Note: the PDK is modified. The flow below ran on ASAP7 with modified .lib files, in which the cells' delays, pin capacitances and power were randomly rescaled. The results are therefore not those of the original ASAP7. The other PDK files (.lef, .gds, wire RC) are unchanged.

[config.mk]
export PLATFORM = asap7
export DESIGN_NAME = scan_position_counter
export DESIGN_NICKNAME = d
export VERILOG_FILES = /design/src/rtl/scan_position_counter.sv
export SDC_FILE = /design/constraint.sdc
export NUM_CORES = 1
export LEC_CHECK = 0
export ABC_AREA = 1
export BUFFER_PORTS_ARGS = -buffer_cell BUFx2_ASAP7_75t_R
export CORE_ASPECT_RATIO = 1.25
export CORE_MARGIN = 1
export CORE_UTILIZATION = 35
export CORNER = TC
export CTS_CLUSTER_SIZE = 8
export DETAILED_ROUTE_END_ITERATION = 16
export PLACE_DENSITY = 0.66
export SETUP_SLACK_MARGIN = 5.0
export SKIP_CTS_REPAIR_TIMING = 1
export SYNTH_ARGS = -nofsm -noshare
export SYNTH_HDL_FRONTEND = slang
export SYNTH_SLANG_ARGS = --single-unit
export TC_NLDM_LIB_FILES = /design/modified/asap7sc7p5t_AO_RVT_TT_nldm_211120.lib /design/modified/asap7sc7p5t_INVBUF_RVT_TT_nldm_220122.lib /design/modified/asap7sc7p5t_OA_RVT_TT_nldm_211120.lib /design/modified/asap7sc7p5t_SIMPLE_RVT_TT_nldm_211120.lib /design/modified/asap7sc7p5t_SEQ_RVT_TT_nldm_220123.lib
[constraint.sdc]
# times in ps, capacitances in fF
create_clock -name clk -period 691 [get_ports clk]
set_input_delay 69.1 -clock clk [delete_from_list [all_inputs] [get_ports clk]]
set_output_delay 69.1 -clock clk [all_outputs]
set_load 0.5 [all_outputs]
[src/rtl/scan_position_counter.sv]
// Two-level pixel/line position counter with one-shot and free-run modes.
// Line and frame completion are reported as registered single-cycle pulses.
module scan_position_counter #(
    parameter int unsigned DWIDTH    = 8,
    parameter int unsigned LWIDTH    = 10,
    parameter int unsigned START     = 2,
    parameter int unsigned PIX_LAST  = 2**DWIDTH - 1,
    parameter int unsigned LINE_LAST = 2**LWIDTH - 1
) (
    input  logic              clk,
    input  logic              rst,
    input  logic              sync,
    input  logic              frame_sync,
    input  logic              en,
    input  logic              oneshot,
    output logic [DWIDTH-1:0] counter,
    output logic [LWIDTH-1:0] line,
    output logic              running,
    output logic              line_done,
    output logic              frame_done
);

    typedef enum logic [1:0] {
        IDLE = 2'd0,
        RUN  = 2'd1,
        HOLD = 2'd2
    } state_t;

    localparam logic [DWIDTH-1:0] PL  = DWIDTH'(PIX_LAST);
    localparam logic [DWIDTH-1:0] ST  = DWIDTH'(START);
    localparam logic [LWIDTH-1:0] LL  = LWIDTH'(LINE_LAST);

    state_t            state;
    state_t            state_n;
    logic [DWIDTH-1:0] cnt_n;
    logic [LWIDTH-1:0] line_n;
    logic              ld_n;
    logic              fd_n;
    logic              pix_last;
    logic              line_last;

    assign pix_last  = (counter == PL);
    assign line_last = (line == LL);

    // State, counters and completion pulses; active-low synchronous reset
    always_ff @(posedge clk) begin
        if (!rst) begin
            state      <= IDLE;
            counter    <= '0;
            line       <= '0;
            running    <= 1'b0;
            line_done  <= 1'b0;
            frame_done <= 1'b0;
        end else begin
            state      <= state_n;
            counter    <= cnt_n;
            line       <= line_n;
            running    <= (state_n == RUN);
            line_done  <= ld_n;
            frame_done <= fd_n;
        end
    end

    // Next-state decode: frame_sync beats sync, both beat counting
    always_comb begin
        state_n = state;
        cnt_n   = counter;
        line_n  = line;
        ld_n    = 1'b0;
        fd_n    = 1'b0;
        if (frame_sync) begin
            state_n = RUN;
            cnt_n   = '0;
            line_n  = '0;
        end else if (sync) begin
            state_n = RUN;
            cnt_n   = '0;
        end else begin
            unique case (state)
                IDLE: begin
                    state_n = IDLE;
                end
                RUN: begin
                    if (en) begin
                        if (counter == '0) begin
                            cnt_n = ST;
                        end else if (pix_last) begin
                            ld_n = 1'b1;
                            if (line_last) begin
                                line_n = '0;
                                fd_n   = 1'b1;
                            end else begin
                                line_n = line + 1'b1;
                            end
                            if (oneshot) begin
                                state_n = HOLD;
                                cnt_n   = PL;
                            end else begin
                                cnt_n = '0;
                            end
                        end else begin
                            cnt_n = counter + 1'b1;
                        end
                    end
                end
                HOLD: begin
                    cnt_n = PL;
                end
                default: begin
                    state_n = IDLE;
                end
            endcase
        end
    end

endmodule

[asap7_excerpts/config.mk]
# From asap7/config.mk (excerpt)
# The design's config.mk overrides what is set with ?=.
export DONT_USE_CELLS          = *x1p*_ASAP7* *xp*_ASAP7*
export DONT_USE_CELLS          += SDF* ICG*
export PLACE_DENSITY ?= 0.60
export MIN_ROUTING_LAYER       ?= M2
export MIN_CLK_ROUTING_LAYER   ?= M4
export MAX_ROUTING_LAYER       ?= M7
[asap7_excerpts/tech.lef]
# From asap7/lef/asap7_tech_1x_201209.lef (excerpt)
LAYER M1
  TYPE ROUTING ;
  DIRECTION VERTICAL ;
  PITCH 0.036 ;
  WIDTH 0.018 ;
END M1
LAYER M2
  TYPE ROUTING ;
  DIRECTION HORIZONTAL ;
  WIDTH 0.018 ;
  PITCH 0.045 0.036 ;
END M2
LAYER M3
  TYPE ROUTING ;
  DIRECTION VERTICAL ;
  PITCH 0.036 ;
  WIDTH 0.018 ;
END M3
LAYER M4
  TYPE ROUTING ;
  DIRECTION HORIZONTAL ;
  PITCH 0.048 ;
  WIDTH 0.024 ;
END M4
LAYER M5
  TYPE ROUTING ;
  DIRECTION VERTICAL ;
  PITCH 0.048 ;
  WIDTH 0.024 ;
END M5
LAYER M6
  TYPE ROUTING ;
  DIRECTION HORIZONTAL ;
  PITCH 0.064 ;
  WIDTH 0.032 ;
END M6
LAYER M7
  TYPE ROUTING ;
  DIRECTION VERTICAL ;
  PITCH 0.064 ;
  WIDTH 0.032 ;
  TYPE ROUTING ;
  DIRECTION VERTICAL ;
END M7
# From asap7/lef/asap7sc7p5t_28_R_1x_220121a.lef (excerpt)
SITE asap7sc7p5t
  CLASS CORE ;
  SIZE 0.054 BY 0.270 ;
END asap7sc7p5t
[asap7_excerpts/setRC.tcl]
# From asap7/setRC.tcl (excerpt)
# kohm/um and fF/um, for estimates until the routed wires are extracted.
set_layer_rc -layer M2 -resistance 4.62311E-02 -capacitance 1.84542E-01
set_layer_rc -layer M3 -resistance 3.63251E-02 -capacitance 1.53955E-01
set_layer_rc -layer M4 -resistance 2.03083E-02 -capacitance 1.89434E-01
set_layer_rc -layer M5 -resistance 1.93005E-02 -capacitance 1.71593E-01
set_layer_rc -layer M6 -resistance 1.18619E-02 -capacitance 1.76146E-01
set_layer_rc -layer M7 -resistance 1.25311E-02 -capacitance 1.47030E-01
set_wire_rc -signal -resistance 3.23151E-02 -capacitance 1.73323E-01
set_wire_rc -clock -resistance 5.13971E-02 -capacitance 1.44549E-01
[asap7_excerpts/modified/cells.lib]
/* Modified .lib (not the original ASAP7 values) */
/* An excerpt, not the whole library; the values are the modified ones that the flow read. It holds,
   for a selection of cell families, the type with the most instances after synthesis of run 1. It
   also covers part of the worst setup path after synthesis of run 1. Some of that path's arcs have
   their delay table, with only the index points near the path's slews and loads. The other tables
   are samples, cut to their first index points. All files have the units and conditions of the
   first. Everything else is left out. */
/* /design/modified/asap7sc7p5t_AO_RVT_TT_nldm_211120.lib (modified) */
library (asap7sc7p5t_AO_RVT_TT_nldm_211120) {
  delay_model : table_lookup;
  capacitive_load_unit (1,ff);
  leakage_power_unit : "1pW";
  time_unit : "1ps";
  voltage_unit : "1V";
  nom_voltage : 0.7;
  lu_table_template (delay_template_7x7_x1) {
    variable_1 : input_net_transition;
    variable_2 : total_output_net_capacitance;
  }
  power_lut_template (power_template_7x7_x1) {
    variable_1 : input_transition_time;
    variable_2 : total_output_net_capacitance;
  }
  cell (AOI21x1_ASAP7_75t_R) {
    area : 0.11664;
    leakage_power () {
      value : 77.445;
    }
    pin (Y) {
      direction : output;
      function : "(!A1 * !B) + (!A2 * !B)";
      timing () {
        related_pin : "A1";
        timing_sense : negative_unate;
        timing_type : combinational;
        cell_rise (delay_template_7x7_x1) {
          index_1 ("5, 10");
          index_2 ("0.36, 0.72, 1.44");
          values ( \
            "12.4182, 14.7406, 19.203", \
            "14.3137, 16.6141, 21.1032" \
          );
        }
      }
      internal_power () {
        related_pin : "B";
        when : "(!A1 * !A2)";
        rise_power (power_template_7x7_x1) {
          index_1 ("5, 10, 20");
          index_2 ("0.36, 0.72");
          values ( \
            "0.286632, 0.291093", \
            "0.280141, 0.285688", \
            "0.279844, 0.279776" \
          );
        }
      }
    }
    pin (A1) {
      direction : input;
      capacitance : 1.20152;
    }
    pin (A2) {
      direction : input;
      capacitance : 1.04035;
    }
    pin (B) {
      direction : input;
      capacitance : 1.22512;
    }
  }
}
/* /design/modified/asap7sc7p5t_INVBUF_RVT_TT_nldm_220122.lib (modified) */
library (asap7sc7p5t_INVBUF_RVT_TT_nldm_211120) {
  lu_table_template (delay_template_7x7_x1) {
    variable_1 : input_net_transition;
    variable_2 : total_output_net_capacitance;
  }
  power_lut_template (power_template_7x7_x1) {
    variable_1 : input_transition_time;
    variable_2 : total_output_net_capacitance;
  }
  cell (BUFx6f_ASAP7_75t_R) {
    area : 0.1458;
    leakage_power () {
      value : 233.285;
    }
    pin (Y) {
      direction : output;
      function : "A";
      timing () {
        related_pin : "A";
        timing_sense : positive_unate;
        timing_type : combinational;
        cell_fall (delay_template_7x7_x1) {
          index_1 ("20, 40, 80");
          index_2 ("2.88, 5.76, 11.52");
          values ( \
            "39.5443, 43.6708, 50.6789", \
            "50.7291, 55.0603, 62.3119", \
            "66.176, 70.8907, 78.4449" \
          );
        }
      }
    }
    pin (A) {
      direction : input;
      capacitance : 1.19084;
    }
  }
  cell (INVx1_ASAP7_75t_R) {
    area : 0.04374;
    leakage_power () {
      value : 29.6721;
    }
    pin (Y) {
      direction : output;
      function : "!A";
      timing () {
        related_pin : "A";
        timing_sense : negative_unate;
        timing_type : combinational;
        cell_rise (delay_template_7x7_x1) {
          index_1 ("5, 10, 20");
          index_2 ("0.72, 1.44");
          values ( \
            "8.63394, 12.3016", \
            "10.8742, 14.5199", \
            "14.4915, 19.0857" \
          );
        }
      }
      internal_power () {
        related_pin : "A";
        rise_power (power_template_7x7_x1) {
          index_1 ("5, 10, 20");
          index_2 ("0.72, 1.44");
          values ( \
            "0.167775, 0.172165", \
            "0.160407, 0.164548", \
            "0.157824, 0.160442" \
          );
        }
      }
    }
    pin (A) {
      direction : input;
      capacitance : 0.886497;
    }
  }
}
/* /design/modified/asap7sc7p5t_OA_RVT_TT_nldm_211120.lib (modified) */
library (asap7sc7p5t_OA_RVT_TT_nldm_211120) {
  lu_table_template (delay_template_7x7_x1) {
    variable_1 : input_net_transition;
    variable_2 : total_output_net_capacitance;
  }
  cell (OAI21x1_ASAP7_75t_R) {
    area : 0.11664;
    leakage_power () {
      value : 98.0595;
    }
    pin (Y) {
      direction : output;
      function : "(!A1 * !A2) + (!B)";
      timing () {
        related_pin : "A2";
        timing_sense : negative_unate;
        timing_type : combinational;
        cell_rise (delay_template_7x7_x1) {
          index_1 ("10, 20, 40, 80");
          index_2 ("0.72, 1.44, 2.88");
          values ( \
            "16.4842, 20.4942, 28.4583", \
            "19.9632, 24.2643, 32.2271", \
            "25.057, 30.1908, 39.3507", \
            "32.2966, 38.5639, 50.0877" \
          );
        }
      }
    }
    pin (A1) {
      direction : input;
      capacitance : 1.22364;
    }
    pin (A2) {
      direction : input;
      capacitance : 1.04775;
    }
    pin (B) {
      direction : input;
      capacitance : 1.37576;
    }
  }
}
/* /design/modified/asap7sc7p5t_SIMPLE_RVT_TT_nldm_211120.lib (modified) */
library (asap7sc7p5t_SIMPLE_RVT_TT_nldm_211120) {
  lu_table_template (delay_template_7x7_x1) {
    variable_1 : input_net_transition;
    variable_2 : total_output_net_capacitance;
  }
  cell (AND3x2_ASAP7_75t_R) {
    area : 0.10206;
    leakage_power () {
      value : 90.1764;
    }
    pin (Y) {
      direction : output;
      function : "(A * B * C)";
      timing () {
        related_pin : "A";
        timing_sense : positive_unate;
        timing_type : combinational;
        cell_rise (delay_template_7x7_x1) {
          index_1 ("20, 40");
          index_2 ("1.44, 2.88");
          values ( \
            "47.8492, 54.3323", \
            "56.6213, 63.1158" \
          );
        }
      }
    }
    pin (A) {
      direction : input;
      capacitance : 0.832546;
    }
    pin (B) {
      direction : input;
      capacitance : 0.776635;
    }
    pin (C) {
      direction : input;
      capacitance : 0.823601;
    }
  }
  cell (NAND2x1_ASAP7_75t_R) {
    area : 0.08748;
    leakage_power () {
      value : 93.9726;
    }
    pin (Y) {
      direction : output;
      function : "(!A) + (!B)";
      timing () {
        related_pin : "A";
        timing_sense : negative_unate;
        timing_type : combinational;
        cell_rise (delay_template_7x7_x1) {
          index_1 ("5, 10");
          index_2 ("0.72, 1.44, 2.88");
          values ( \
            "13.2827, 17.0769, 24.4772", \
            "15.4784, 19.3971, 26.7727" \
          );
        }
      }
    }
    pin (A) {
      direction : input;
      capacitance : 0.980281;
    }
    pin (B) {
      direction : input;
      capacitance : 0.980428;
    }
  }
  cell (NOR2x1_ASAP7_75t_R) {
    area : 0.08748;
    leakage_power () {
      value : 59.0852;
    }
    pin (Y) {
      direction : output;
      function : "(!A * !B)";
      timing () {
        related_pin : "A";
        timing_sense : negative_unate;
        timing_type : combinational;
        cell_rise (delay_template_7x7_x1) {
          index_1 ("5, 10");
          index_2 ("0.72, 1.44");
          values ( \
            "13.2945, 17.3134", \
            "15.4483, 19.4989" \
          );
        }
      }
    }
    pin (A) {
      direction : input;
      capacitance : 1.2517;
    }
    pin (B) {
      direction : input;
      capacitance : 1.27147;
    }
  }
  cell (OR2x6_ASAP7_75t_R) {
    area : 0.17496;
    pin (Y) {
      direction : output;
      function : "(A) + (B)";
      timing () {
        related_pin : "A";
        timing_sense : positive_unate;
        timing_type : combinational;
        cell_fall (delay_template_7x7_x1) {
          index_1 ("10, 20, 40");
          index_2 ("2.88, 5.76");
          values ( \
            "30.9865, 34.3518", \
            "34.4237, 37.7168", \
            "41.9796, 45.2547" \
          );
        }
      }
    }
    pin (A) {
      direction : input;
      capacitance : 1.15911;
    }
    pin (B) {
      direction : input;
      capacitance : 1.14333;
    }
  }
  cell (OR3x1_ASAP7_75t_R) {
    area : 0.08748;
    leakage_power () {
      value : 90.8836;
    }
    pin (Y) {
      direction : output;
      function : "(A) + (B) + (C)";
    }
    pin (A) {
      direction : input;
      capacitance : 0.67432;
    }
    pin (B) {
      direction : input;
      capacitance : 0.630491;
    }
    pin (C) {
      direction : input;
      capacitance : 0.630817;
    }
  }
  cell (XOR2x2_ASAP7_75t_R) {
    area : 0.16038;
    leakage_power () {
      value : 157.935;
    }
    pin (Y) {
      direction : output;
      function : "(A * !B) + (!A * B)";
      timing () {
        related_pin : "A";
        timing_sense : positive_unate;
        timing_type : combinational;
        when : "!B";
        cell_rise (delay_template_7x7_x1) {
          index_1 ("5, 10, 20");
          index_2 ("1.44, 2.88, 5.76");
          values ( \
            "36.5078, 42.6993, 53.3106", \
            "38.4196, 44.6069, 55.218", \
            "41.9645, 48.123, 58.6971" \
          );
        }
      }
    }
    pin (A) {
      direction : input;
      capacitance : 1.28917;
    }
    pin (B) {
      direction : input;
      capacitance : 1.36084;
    }
  }
}
/* /design/modified/asap7sc7p5t_SEQ_RVT_TT_nldm_220123.lib (modified) */
library (asap7sc7p5t_SEQ_RVT_TT_nldm_220123) {
  lu_table_template (delay_template_7x7) {
    variable_1 : input_net_transition;
    variable_2 : total_output_net_capacitance;
  }
  power_lut_template (passive_power_template_7x1) {
    variable_1 : input_transition_time;
  }
  cell (DFFHQNx1_ASAP7_75t_R) {
    area : 0.2916;
    leakage_power () {
      value : 140.14;
    }
    pin (QN) {
      direction : output;
      function : "IQN";
      timing () {
        related_pin : "CLK";
        timing_sense : non_unate;
        timing_type : rising_edge;
        cell_fall (delay_template_7x7) {
          index_1 ("5, 10, 20");
          index_2 ("0.72, 1.44, 2.88");
          values ( \
            "54.0218, 60.2486, 70.1444", \
            "56.091, 62.3161, 72.2129", \
            "59.984, 66.2109, 76.1056" \
          );
        }
      }
    }
    pin (CLK) {
      direction : input;
      capacitance : 0.588673;
      internal_power () {
        when : "(!D * !QN)";
        fall_power (passive_power_template_7x1) {
          index_1 ("5, 10");
          values ( \
            "0.803372, 0.798567" \
          );
        }
      }
    }
    pin (D) {
      direction : input;
      capacitance : 0.692939;
    }
    ff (IQN,IQNN) {
      clocked_on : "CLK";
      next_state : "!D";
    }
  }
}
(results with the modified .lib)
# ---- The excerpt's cells in the synthesized netlist of run 1
# cell n area_um2
set synth_cells_by_type {}
lappend synth_cells_by_type {INVx1 33 1.443}
lappend synth_cells_by_type {DFFHQNx1 22 6.415}
lappend synth_cells_by_type {NAND2x1 15 1.312}
lappend synth_cells_by_type {OR3x1 14 1.225}
lappend synth_cells_by_type {AOI21x1 13 1.516}
lappend synth_cells_by_type {NOR2x1 11 0.962}
lappend synth_cells_by_type {OAI21x1 6 0.700}
lappend synth_cells_by_type {XOR2x2 4 0.642}
lappend synth_cells_by_type {BUFx6f 4 0.583}
lappend synth_cells_by_type {OR2x6 2 0.350}
lappend synth_cells_by_type {AND3x2 2 0.204}
lappend synth_cells_by_type {{other types (17)} 30 3.937}
lappend synth_cells_by_type {{all cells} 156 19.289}

# ---- Worst setup path after synthesis of run 1, arc by arc
# OpenSTA, ideal clock, no wires.
dict set report synth_path_start {
  path_kind {register to register}
  launch_clk_at_ps 0.0
}
# cell arc edges input_transition_ps load_fF arc_delay_ps out_arrival_ps
set synth_arcs {}
lappend synth_arcs {DFFHQNx1 CLK->QN rise->fall 0.0 1.19 56.0 56.0}
lappend synth_arcs {BUFx6f A->Y fall->fall 27.1 5.39 47.2 103.2}
lappend synth_arcs {OR4x2 C->Y fall->fall 21.0 5.65 69.5 172.7}
lappend synth_arcs {OR2x6 A->Y fall->fall 37.6 3.99 42.3 215.0}
lappend synth_arcs {OR2x6 A->Y fall->fall 15.2 2.99 32.9 247.9}
lappend synth_arcs {BUFx12f A->Y fall->fall 13.5 11.12 40.1 288.0}
lappend synth_arcs {OAI21x1 A2->Y fall->rise 22.3 0.83 21.2 309.2}
lappend synth_arcs {AND3x2 A->Y rise->rise 34.6 0.69 50.9 360.1}
dict set report synth_path_end {
  t_arrival_ps 360.1
  required_ps 665.5
  slack_ps 305.4
}

(results with the modified .lib)
==> results.ini, run 1 <==
[finish]
drive_gt1_frac=0.294
area_growth_pct=15.8
antenna_cells=0
postLayoutCoreUtil=0.419
nets=187

[global_route]
overflow=0
grt_pass1_wl_um=511
grtUsageTotal=0.0437
grt_pass1_vias=1255
grt_max_degree=13

[clocking]
clkTransAtPathRegs_ps=85
cts.sinks=22
clock-root-buffer=BUFx2
numCtsBuffers=3
cts_buffer_depth=2
cts_tree=done
cts_max_level=1
insertion_delay_ps=101

[die]
die_w_um=8.64
die_height_um=10.3
dieArea_sq_um=89.0
core-area_sq_um=53.4
rows=30
io_pins=27
initial_utilization=0.361

[timing]
max_freq_mhz=2600
relSlewSlack=0.596
report.final.hold_viol_count=0
tightest_slew_ps=129
fin_ws_ps=306
fin_skew_ps=9.13
period_share=0.557
rsz0062_at_grt=no
slew_violations=0
fin_setup_tns_ps=0
fin_crit_ps=385
setup_viol=0

[critical_path]
cpMaxStageDelayCell=DFFHQNx1
cp.required_ps=774
cp_cell_sequence=NAND2x2, NOR2x1, NAND2x2, NAND3x2, OR2x6, OAI21x1, AND3x2
crit_arrival_ps=468
endpoint_kind=flip-flop
critPathMostFrequentCell=NAND2x2
cp_max_fo=11
crit_path_start_kind=flip-flop
critPathMaxStageDelay_ps=112
worst-setup-path-type=flip-flop to flip-flop

[synthesis]
synthFlopType=DFFHQNx1
yosys.cell_types.count=28
synth_top_area_share=0.333
syn_area_sq_um=19.3
seq_area_frac_synth=0.333
syn_inst=156
yosysWarningCount=1
yosys-top-cells-area=DFFHQNx1, AOI21x1, INVx1, NAND2x1, OR3x1
synthArstFlopShare=0
syn_nets=162
yosysTopAreaCell=DFFHQNx1
ys_ff_latch=22
synth_area_per_cell_sq_um=0.124

[placed_design]
port_buffers=26
globalplace.congestion=0.494
pre_cts_slack_ps=297
hpwl_um=242

[status]
status=finished, final reports clean

[routing]
remaining_drc_errors=0
vias_per_cell=5.08
firstDrtPassIters=2
wl_per_cell_um=1.25
detail_route.wirelength_um=300
num_vias=1219
drt_iter0_drc=7
ant_nets=0

[worst_hold_path]
hp-class=primary input to flip-flop

[power_and_ir_drop]
p_leak_nw=13.3
cellPowerDensity_nw_per_um2=3770
ir_drop_mv=1.01

[job]
drv_cap=0

-- cells in the mapped netlist (2+ instances only) --
cell      count
OR2x6         2
NOR2x1       11
NOR2x2        3
AND3x2        2
XOR2x2        4
NAND2x2       2
OAI21x1       6
DFFHQNx1     22
OA21x2        2
OR4x1         2
NAND2x1      15
AO21x1        7
OR4x2         2
INVx1        33
AOI21x1      13
OR3x1        14
BUFx6f        4
AOI221x1      2
-- worst max-delay path: cells and delay by family (launching register included) --
kind            cells  cell delay, ps
flops               1             112
compound gates      1              23
simple gates        6             230
-- layout by cell type, fill, tap and decap left out, types with 3 or more instances in the layout --
cell,count
INVx1,33
BUFx2,29
DFFHQNx1,22
NAND2x1,15
OR3x1,14
AOI21x1,13
NOR2x1,11
AO21x1,7
OAI21x1,6
XOR2x2,4
NOR2x2,3
-- path summary, 6_finish.rpt --
path              slack, ps  cells past startpoint      end        from
setup / recovery        306                      7  line[1]  counter[0]
setup reg to reg        306                      7  line[1]  counter[0]
hold reg to reg          80                      1  line[3]     line[3]
hold / removal            9                      3  running         rst
-- per-layer routing --
metal,vias up,track usage,wire (um)
M1,540,-,-
M2,620,0.0825,117
M3,41,0.0951,153
M4,18,0.0187,17
M5,0,0.0151,12
M6,0,0,0
M7,-,0,0
-- report_power, final --
part | total, mW | internal (mW) | leakage, nW | switching (mW)
logic | 0.00634 | 0.00233 | 10.1 | 0.00400
registers | 0.0536 | 0.0530 | 2.94 | 0.000606
clock network | 0.0242 | 0.0104 | 0.233 | 0.0139
-- logic make-up after synthesis --
logic type / synth area share
buffers and inverters: 0.125
AO/OA/AOI/OAI: 0.193
AND/OR/NAND/NOR: 0.316
flip-flops: 0.333
XOR/XNOR: 0.0333
-- per-stage QoR --
step                cell area, sq um  power [mW]  instances  hold WS (ps)
floorplan                       19.3      0.0609        156          80.3
global placement                22.0      0.0622        236          83.9
detailed placement              22.0      0.0622        236          84.2
CTS                             22.3      0.0849        240          7.08
global route                    22.3      0.0861        240          7.67
finish                          22.3      0.0842        240          9.17
-- area by class of cell --
type                            instances  area, sq um
Fill cell                             306         31.0
Sequential cell                        22         6.42
Tap cell                               60         1.75
Timing Repair Buffer                   26         1.90
Clock buffer                            4        0.365
Multi-Input combinational cell         95         10.5
Inverter                               33         1.44
-- registers in the layout (all words and copies together) (netlist names) --
signal / flops
line_done: 1
frame_done: 1
line: 10
counter: 8
running: 1
state: 1
Power figures use the tool's default switching activity.
==> run 2: changes to the inputs <==
ABC_AREA = 0   (was 1)
PLACE_DENSITY = 0.68   (was 0.66)
clock period = 330 ps   (was 691 ps; I/O delays follow)
(results with the modified .lib)
==> results.ini, run 2 <==
[die]
initial_utilization=0.365  ; was 0.361
rows=28  ; was 30
io_pins=27  ; unchanged
die_height_um=9.79  ; was 10.3 um
die_w_um=8.23  ; was 8.64 um
dieArea_sq_um=80.6  ; was 89.0 sq um
core-area_sq_um=46.5  ; was 53.4 sq um

[synthesis]
synth_compound_area_frac=0.190  ; was 0.193
syn_nets=143  ; was 162
ys_ff_latch=22  ; unchanged
synth_area_per_cell_sq_um=0.124  ; about the same
syn_inst=137  ; was 156
yosys-top-cells-area=DFFHQNx1, INVx1, OR3x1, OA211x2, AND2x2  ; was DFFHQNx1, AOI21x1, INVx1, NAND2x1, OR3x1
synthFlopType=DFFHQNx1  ; unchanged
yosysMostFrequentCell=INVx1  ; unchanged
seq_area_frac_synth=0.377  ; was 0.333
synth_common_cells=INVx1, DFFHQNx1, OR3x1  ; was INVx1, DFFHQNx1, NAND2x1
syn_area_sq_um=17.0  ; was 19.3 sq um
synth_top_area_share=0.377  ; was 0.333
yosys.area_share.simple=0.299  ; was 0.316
synth_fa_ha_area_frac=0  ; unchanged
synth_comb_area_leader=simple AND/OR/NAND/NOR gates  ; unchanged
synthArstFlopShare=0  ; unchanged
yosysTopAreaCell=DFFHQNx1  ; unchanged
yosys.cell_types.count=26  ; was 28
yosysWarningCount=1  ; unchanged
synth-xor-area-share=0.0480  ; was 0.0333

[clocking]
cts_buffer_depth=2  ; unchanged
clock-root-buffer=BUFx2  ; unchanged
insertion_delay_ps=100  ; was 101 ps
cts.sinks=22  ; unchanged
cts_max_level=1  ; unchanged
numCtsBuffers=3  ; unchanged
clkTransAtPathRegs_ps=80  ; was 85 ps
cts_tree=done  ; unchanged

[power_and_ir_drop]
ir_drop_mv=2.00  ; was 1.01 mV
total_power_uw=183  ; was 84.2 uW
combinationalPowerShare=0.117  ; was 0.075
cellPowerDensity_nw_per_um2=7480  ; was 3770 nW/um^2
p_sw_frac=0.213  ; was 0.219
p_int_uw=144  ; was 65.7 uW
p_leak_nw=17.0  ; was 13.3 nW
clkPwrFrac=0.273  ; was 0.288
power_switching_uw=39.0  ; was 18.5 uW
pwr-share-seq=0.610  ; was 0.637

[finish]
nFillCells=237  ; was 306
final_cell_mix=BUFx3, BUFx2, DFFHQNx1  ; was INVx1, BUFx2, DFFHQNx1
postLayoutCoreUtil=0.527  ; was 0.419
final_common_cell=BUFx3  ; was INVx1
seq_area_sq_um=6.43  ; was 6.42 sq um
regMostFlops=line  ; unchanged
nets=209  ; was 187
multi_input_area_sq_um=9.37  ; was 10.5 sq um
top_regs=line x10, counter x8  ; unchanged
fin_area_sq_um=24.5  ; was 22.3 sq um
antenna_cells=0  ; unchanged
largest_reg_flops=10  ; unchanged
drive_gt1_frac=0.545  ; was 0.294
area_growth_pct=44.2  ; was 15.8%

[critical_path]
crit_arrival_ps=475  ; was 468 ps
endpoint_kind=flip-flop  ; unchanged
cpLargestDelayFamily=simple AND/OR/NAND/NOR gates  ; unchanged
critPathMaxStageDelay_ps=87  ; was 112 ps
cp_max_fo=4  ; was 11
worst-path-buf-inv=1  ; was 0
cp_cell_sequence=AND4x2, AND5x2, BUFx6f, OR4x2, XNOR2x2, AND2x2  ; was NAND2x2, NOR2x1, NAND2x2, NAND3x2, OR2x6, OAI21x1, AND3x2
cp.required_ps=416  ; was 774 ps
crit_path_start_kind=flip-flop  ; unchanged
cpMaxStageDelayCell=DFFHQNx1  ; unchanged
worst-setup-path-type=flip-flop to flip-flop  ; unchanged

[routing]
firstDrtPassIters=2  ; unchanged
ant_nets=0  ; unchanged
wl_per_cell_um=1.42  ; was 1.25 um
detail_route.wirelength_um=366  ; was 300 um
vias_per_cell=5.43  ; was 5.08
num_vias=1402  ; was 1,219
remaining_drc_errors=0  ; unchanged
drt_iter0_drc=18  ; was 7

[timing]
worst_hold_slack_ps=4.52  ; was 9.17 ps
fin_ws_ps=-59.2  ; was 306 ps
rsz0062_at_grt=yes  ; was no
relSlewSlack=0.693  ; was 0.596
tightest_slew_ps=98.2  ; was 129 ps
setup_viol=26  ; was 0
fin_skew_ps=10.3  ; was 9.13 ps
max_freq_mhz=2570  ; was 2600 MHz
slew_violations=0  ; unchanged
fin_crit_ps=389  ; was 385 ps
report.final.hold_viol_count=0  ; unchanged
period_share=1.18  ; was 0.557

[global_route]
grt_max_degree=13  ; unchanged
overflow=0  ; unchanged
grt_pass1_wl_um=576  ; was 511 um
grt_pass1_vias=1304  ; was 1,255
grtUsageTotal=0.0549  ; was 0.0437

[placed_design]
placed_area_sq_um=22.8  ; was 22.0 sq um
hpwl_um=290  ; was 242 um
globalplace.congestion=0.507  ; was 0.494
port_buffers=26  ; unchanged

[worst_hold_path]
hp-class=primary input to flip-flop  ; unchanged

[status]
failed_checks=setup timing
status=complete, but fails checks  ; was finished, final reports clean

[job]
drv_cap=0  ; unchanged

-- run 2: cell count changes after synthesis, moves of 5 or more --
cell | before | now
NAND2x1 | 15 | 6
AOI21x1 | 13 | 5
INVx1 | 33 | 25
AND2x2 | 1 | 8
NOR2x1 | 11 | 5
OA211x2 | 1 | 7
AND3x1 | 0 | 5
-- run 2: cells by family (layout without fill, tap and decap cells) --
family,count (synthesis),after routing
and+or+nand+nor,54,54
AOI/OAI and AO/OA,28,28
buffers and inverters,28,93
DFF,22,22
xor gates and xnor gates,5,5
-- run 2: metal layers --
metal | global-route usage | wire [um] | vias up
M1 | - | - | 601
M2 | 0.106 | 138 | 728
M3 | 0.117 | 190 | 59
M4 | 0.0249 | 28 | 14
M5 | 0.0178 | 9 | 0
M6 | 0 | 0 | 0
M7 | 0 | 0 | -
-- run 2: final timing paths --
| check | start | end | slack, ps | cells after the start |
|---|---|---|---|---|
| hold reg to reg | line[8] | line[8] | 85 | 1 |
| setup reg to reg | counter[3] | line[4] | -59 | 6 |
| hold / removal | rst | line[8] | 5 | 3 |
| setup / recovery | counter[3] | line[4] | -59 | 6 |
-- run 2: worst reg2reg max path, stage by stage, from the launching register on --
cell	delay (ps)
DFFHQNx1	87
AND4x2	46
AND5x2	53
BUFx6f	42
OR4x2	60
XNOR2x2	55
AND2x2	34
-- run 2: stage by stage --
step	worst slack [ps]	TNS [ps]	std cells
final	-59.2	-881	258
after CTS	-68.7	-1029	247
after global placement	-56.7	-628	243
after detailed placement	-61.2	-704	243
after floorplan	-95.9	-1214	137
after global routing	-67.6	-1173	258
-- run 2: cell type report --
type	count	share of cell area
Clock buffer	4	0.0149
Inverter	25	0.0482
Multi-Input combinational cell	87	0.383
Sequential cell	22	0.262
Tap cell	56	0.0666
Timing Repair Buffer	64	0.225
-- run 2: power by group through the flow --
stage	clock network (mW)	registers (mW)	logic (mW)
2_1_floorplan	0	0.117	0.0103
3_3_place_gp	0	0.116	0.0197
3_5_place_dp	0	0.116	0.0198
4_1_cts	0.0509	0.112	0.0199
5_1_grt	0.0529	0.112	0.0222
6_report	0.0501	0.112	0.0214
==> run 3: changes to the inputs <==
CTS_CLUSTER_DIAMETER = 10   (was unset)
PLACE_DENSITY = 0.67   (was 0.68)
clock period = 430 ps   (was 330 ps; I/O delays follow)
(results with the modified .lib)
==> results.ini, run 3 (synthesis results as in run 2) <==
[clocking]
cts.sinks=22  ; unchanged
clkTransAtPathRegs_ps=82  ; was 80 ps
cts_buffer_depth=2  ; unchanged
insertion_delay_ps=98  ; was 100 ps
cts_tree=done  ; unchanged
numCtsBuffers=3  ; unchanged
cts_max_level=1  ; unchanged
clock-root-buffer=BUFx2  ; unchanged

[critical_path]
worst-setup-path-type=flip-flop to flip-flop  ; unchanged
r2r.worst_path.cells=5  ; was 6
cp_max_fo=8  ; was 4
worstReg2RegStart=counter[3]  ; unchanged
crit_arrival_ps=487  ; was 475 ps
r2r_setup_slack_ps=27  ; was -59 ps
crit_path_start_kind=flip-flop  ; unchanged
r2r-end=line[0]  ; was line[4]
cp.required_ps=513  ; was 416 ps
endpoint_kind=flip-flop  ; unchanged

[timing]
fin_skew_ps=9.08  ; was 10.3 ps
period_share=0.938  ; was 1.18
fin_ws_ps=26.7  ; was -59.2 ps
rsz0062_at_grt=no  ; was yes
setup_viol=0  ; was 26
max_freq_mhz=2480  ; was 2570 MHz
fin_crit_ps=403  ; was 389 ps
relSlewSlack=0.688  ; was 0.693
report.final.hold_viol_count=0  ; unchanged
slew_violations=0  ; unchanged
tightest_slew_ps=100  ; was 98.2 ps
worst_hold_slack_ps=5.79  ; was 4.52 ps
fin_setup_tns_ps=0  ; was -881 ps

[worst_hold_path]
hp-start=frame_sync  ; was rst
hold_depth=3  ; unchanged
hp-class=primary input to flip-flop  ; unchanged
whs_endpoint=running  ; was line[8]

[routing]
wl_m2_um=117  ; was 138 um
ant_nets=0  ; unchanged
detail_route.wirelength_um=325  ; was 366 um
num_vias=1299  ; was 1,402
m3WireLength_um=168  ; was 190 um
route.m4.wl_um=28  ; unchanged
drt_iter0_drc=12  ; was 18
remaining_drc_errors=0  ; unchanged
firstDrtPassIters=2  ; unchanged
vias_per_cell=5.70  ; was 5.43
wl_per_cell_um=1.43  ; was 1.42 um

[finish]
nFillCells=250  ; was 237
antenna_cells=0  ; unchanged
area_growth_pct=25.9  ; was 44.2%
drive_gt1_frac=0.419  ; was 0.545
final_common_cell=BUFx2  ; was BUFx3
postLayoutCoreUtil=0.460  ; was 0.527
regMostFlops=line  ; unchanged
final_cell_mix=BUFx2, INVx1, DFFHQNx1  ; was BUFx3, BUFx2, DFFHQNx1
nets=179  ; was 209
top_regs=line x10, counter x8  ; unchanged
instances_no_fill=228  ; was 258
largest_reg_flops=10  ; unchanged

[placed_design]
port_buffers=26  ; unchanged
place_inst=223  ; was 243
hpwl_um=271  ; was 290 um
globalplace.congestion=0.495  ; was 0.507
pre_cts_slack_ps=29.4  ; was -61.2 ps

[die]
io_pins=27  ; unchanged
rows=28  ; unchanged
die_height_um=9.79  ; unchanged
dieArea_sq_um=80.6  ; unchanged
die_w_um=8.23  ; unchanged
core-area_sq_um=46.5  ; unchanged
initial_utilization=0.365  ; unchanged

[power_and_ir_drop]
cellPowerDensity_nw_per_um2=6330  ; was 7480 nW/um^2
clkPwrFrac=0.281  ; was 0.273
pwr-share-seq=0.634  ; was 0.610
ir_drop_mv=1.28  ; was 2.00 mV
power_switching_uw=28.6  ; was 39.0 uW
p_sw_frac=0.211  ; was 0.213
p_int_uw=107  ; was 144 uW
p_leak_nw=13.1  ; was 17.0 nW
combinationalPowerShare=0.085  ; was 0.117

[global_route]
grt_max_degree=13  ; unchanged
overflow=0  ; unchanged
grt_pass1_wl_um=535  ; was 576 um
grt_pass1_vias=1278  ; was 1,304
grtUsageTotal=0.0509  ; was 0.0549

[job]
drv_cap=0  ; unchanged

[status]
status=finished, final reports clean  ; was complete, but fails checks

-- run 3: cell type report --
type | instances | area [sq um] | share of cell area
inverters | 25 | 1.09 | 0.0511
repair buffers | 34 | 2.58 | 0.121
clock buffers | 4 | 0.365 | 0.0170
flip-flops and latches | 22 | 6.42 | 0.300
well taps | 56 | 1.63 | 0.0763
multi-input cells | 87 | 9.32 | 0.435
-- run 3: power by group through the flow --
stage | combinational (mW) | sequential, mW | clock [mW]
final | 0.0115 | 0.0859 | 0.0381
after global routing | 0.0121 | 0.0861 | 0.0400
after CTS | 0.0114 | 0.0859 | 0.0386
after detailed placement | 0.0114 | 0.0894 | 0
after global placement | 0.0113 | 0.0894 | 0
after floorplan | 0.00779 | 0.0895 | 0
-- run 3: worst max path at each step --
stage	from	endpoint	slack, ps	depth (start not counted)
final	counter[3]	line[0]	27	5
after global routing	counter[2]	line[0]	19	5
after CTS	counter[0]	line[5]	16	5
after detailed placement	counter[3]	line[9]	29	5
after global placement	counter[0]	line[5]	35	5
after floorplan	counter[0]	line[9]	4	7
-- run 3: metal layers --
layer	part of all wire	global-route usage	vias to the layer above
M7	0	0	-
M6	0	0	0
M5	0.031	0.0178	0
M4	0.086	0.0212	15
M3	0.52	0.111	69
M2	0.36	0.0964	676
M1	-	-	539
-- run 3: stage by stage --
step	total power [mW]	area, sq um
CTS	0.136	21.3
finish	0.136	21.4
global placement	0.101	21.0
detailed placement	0.101	21.0
floorplan	0.0973	17.2
global route	0.138	21.4
-- run 3: worst max-delay path, cell delays in order (launching register included) --
cell	delay, ps
DFFHQNx1	88
OR5x1	73
OR3x2	62
OR4x2	71
XNOR2x2	59
AND2x2	34
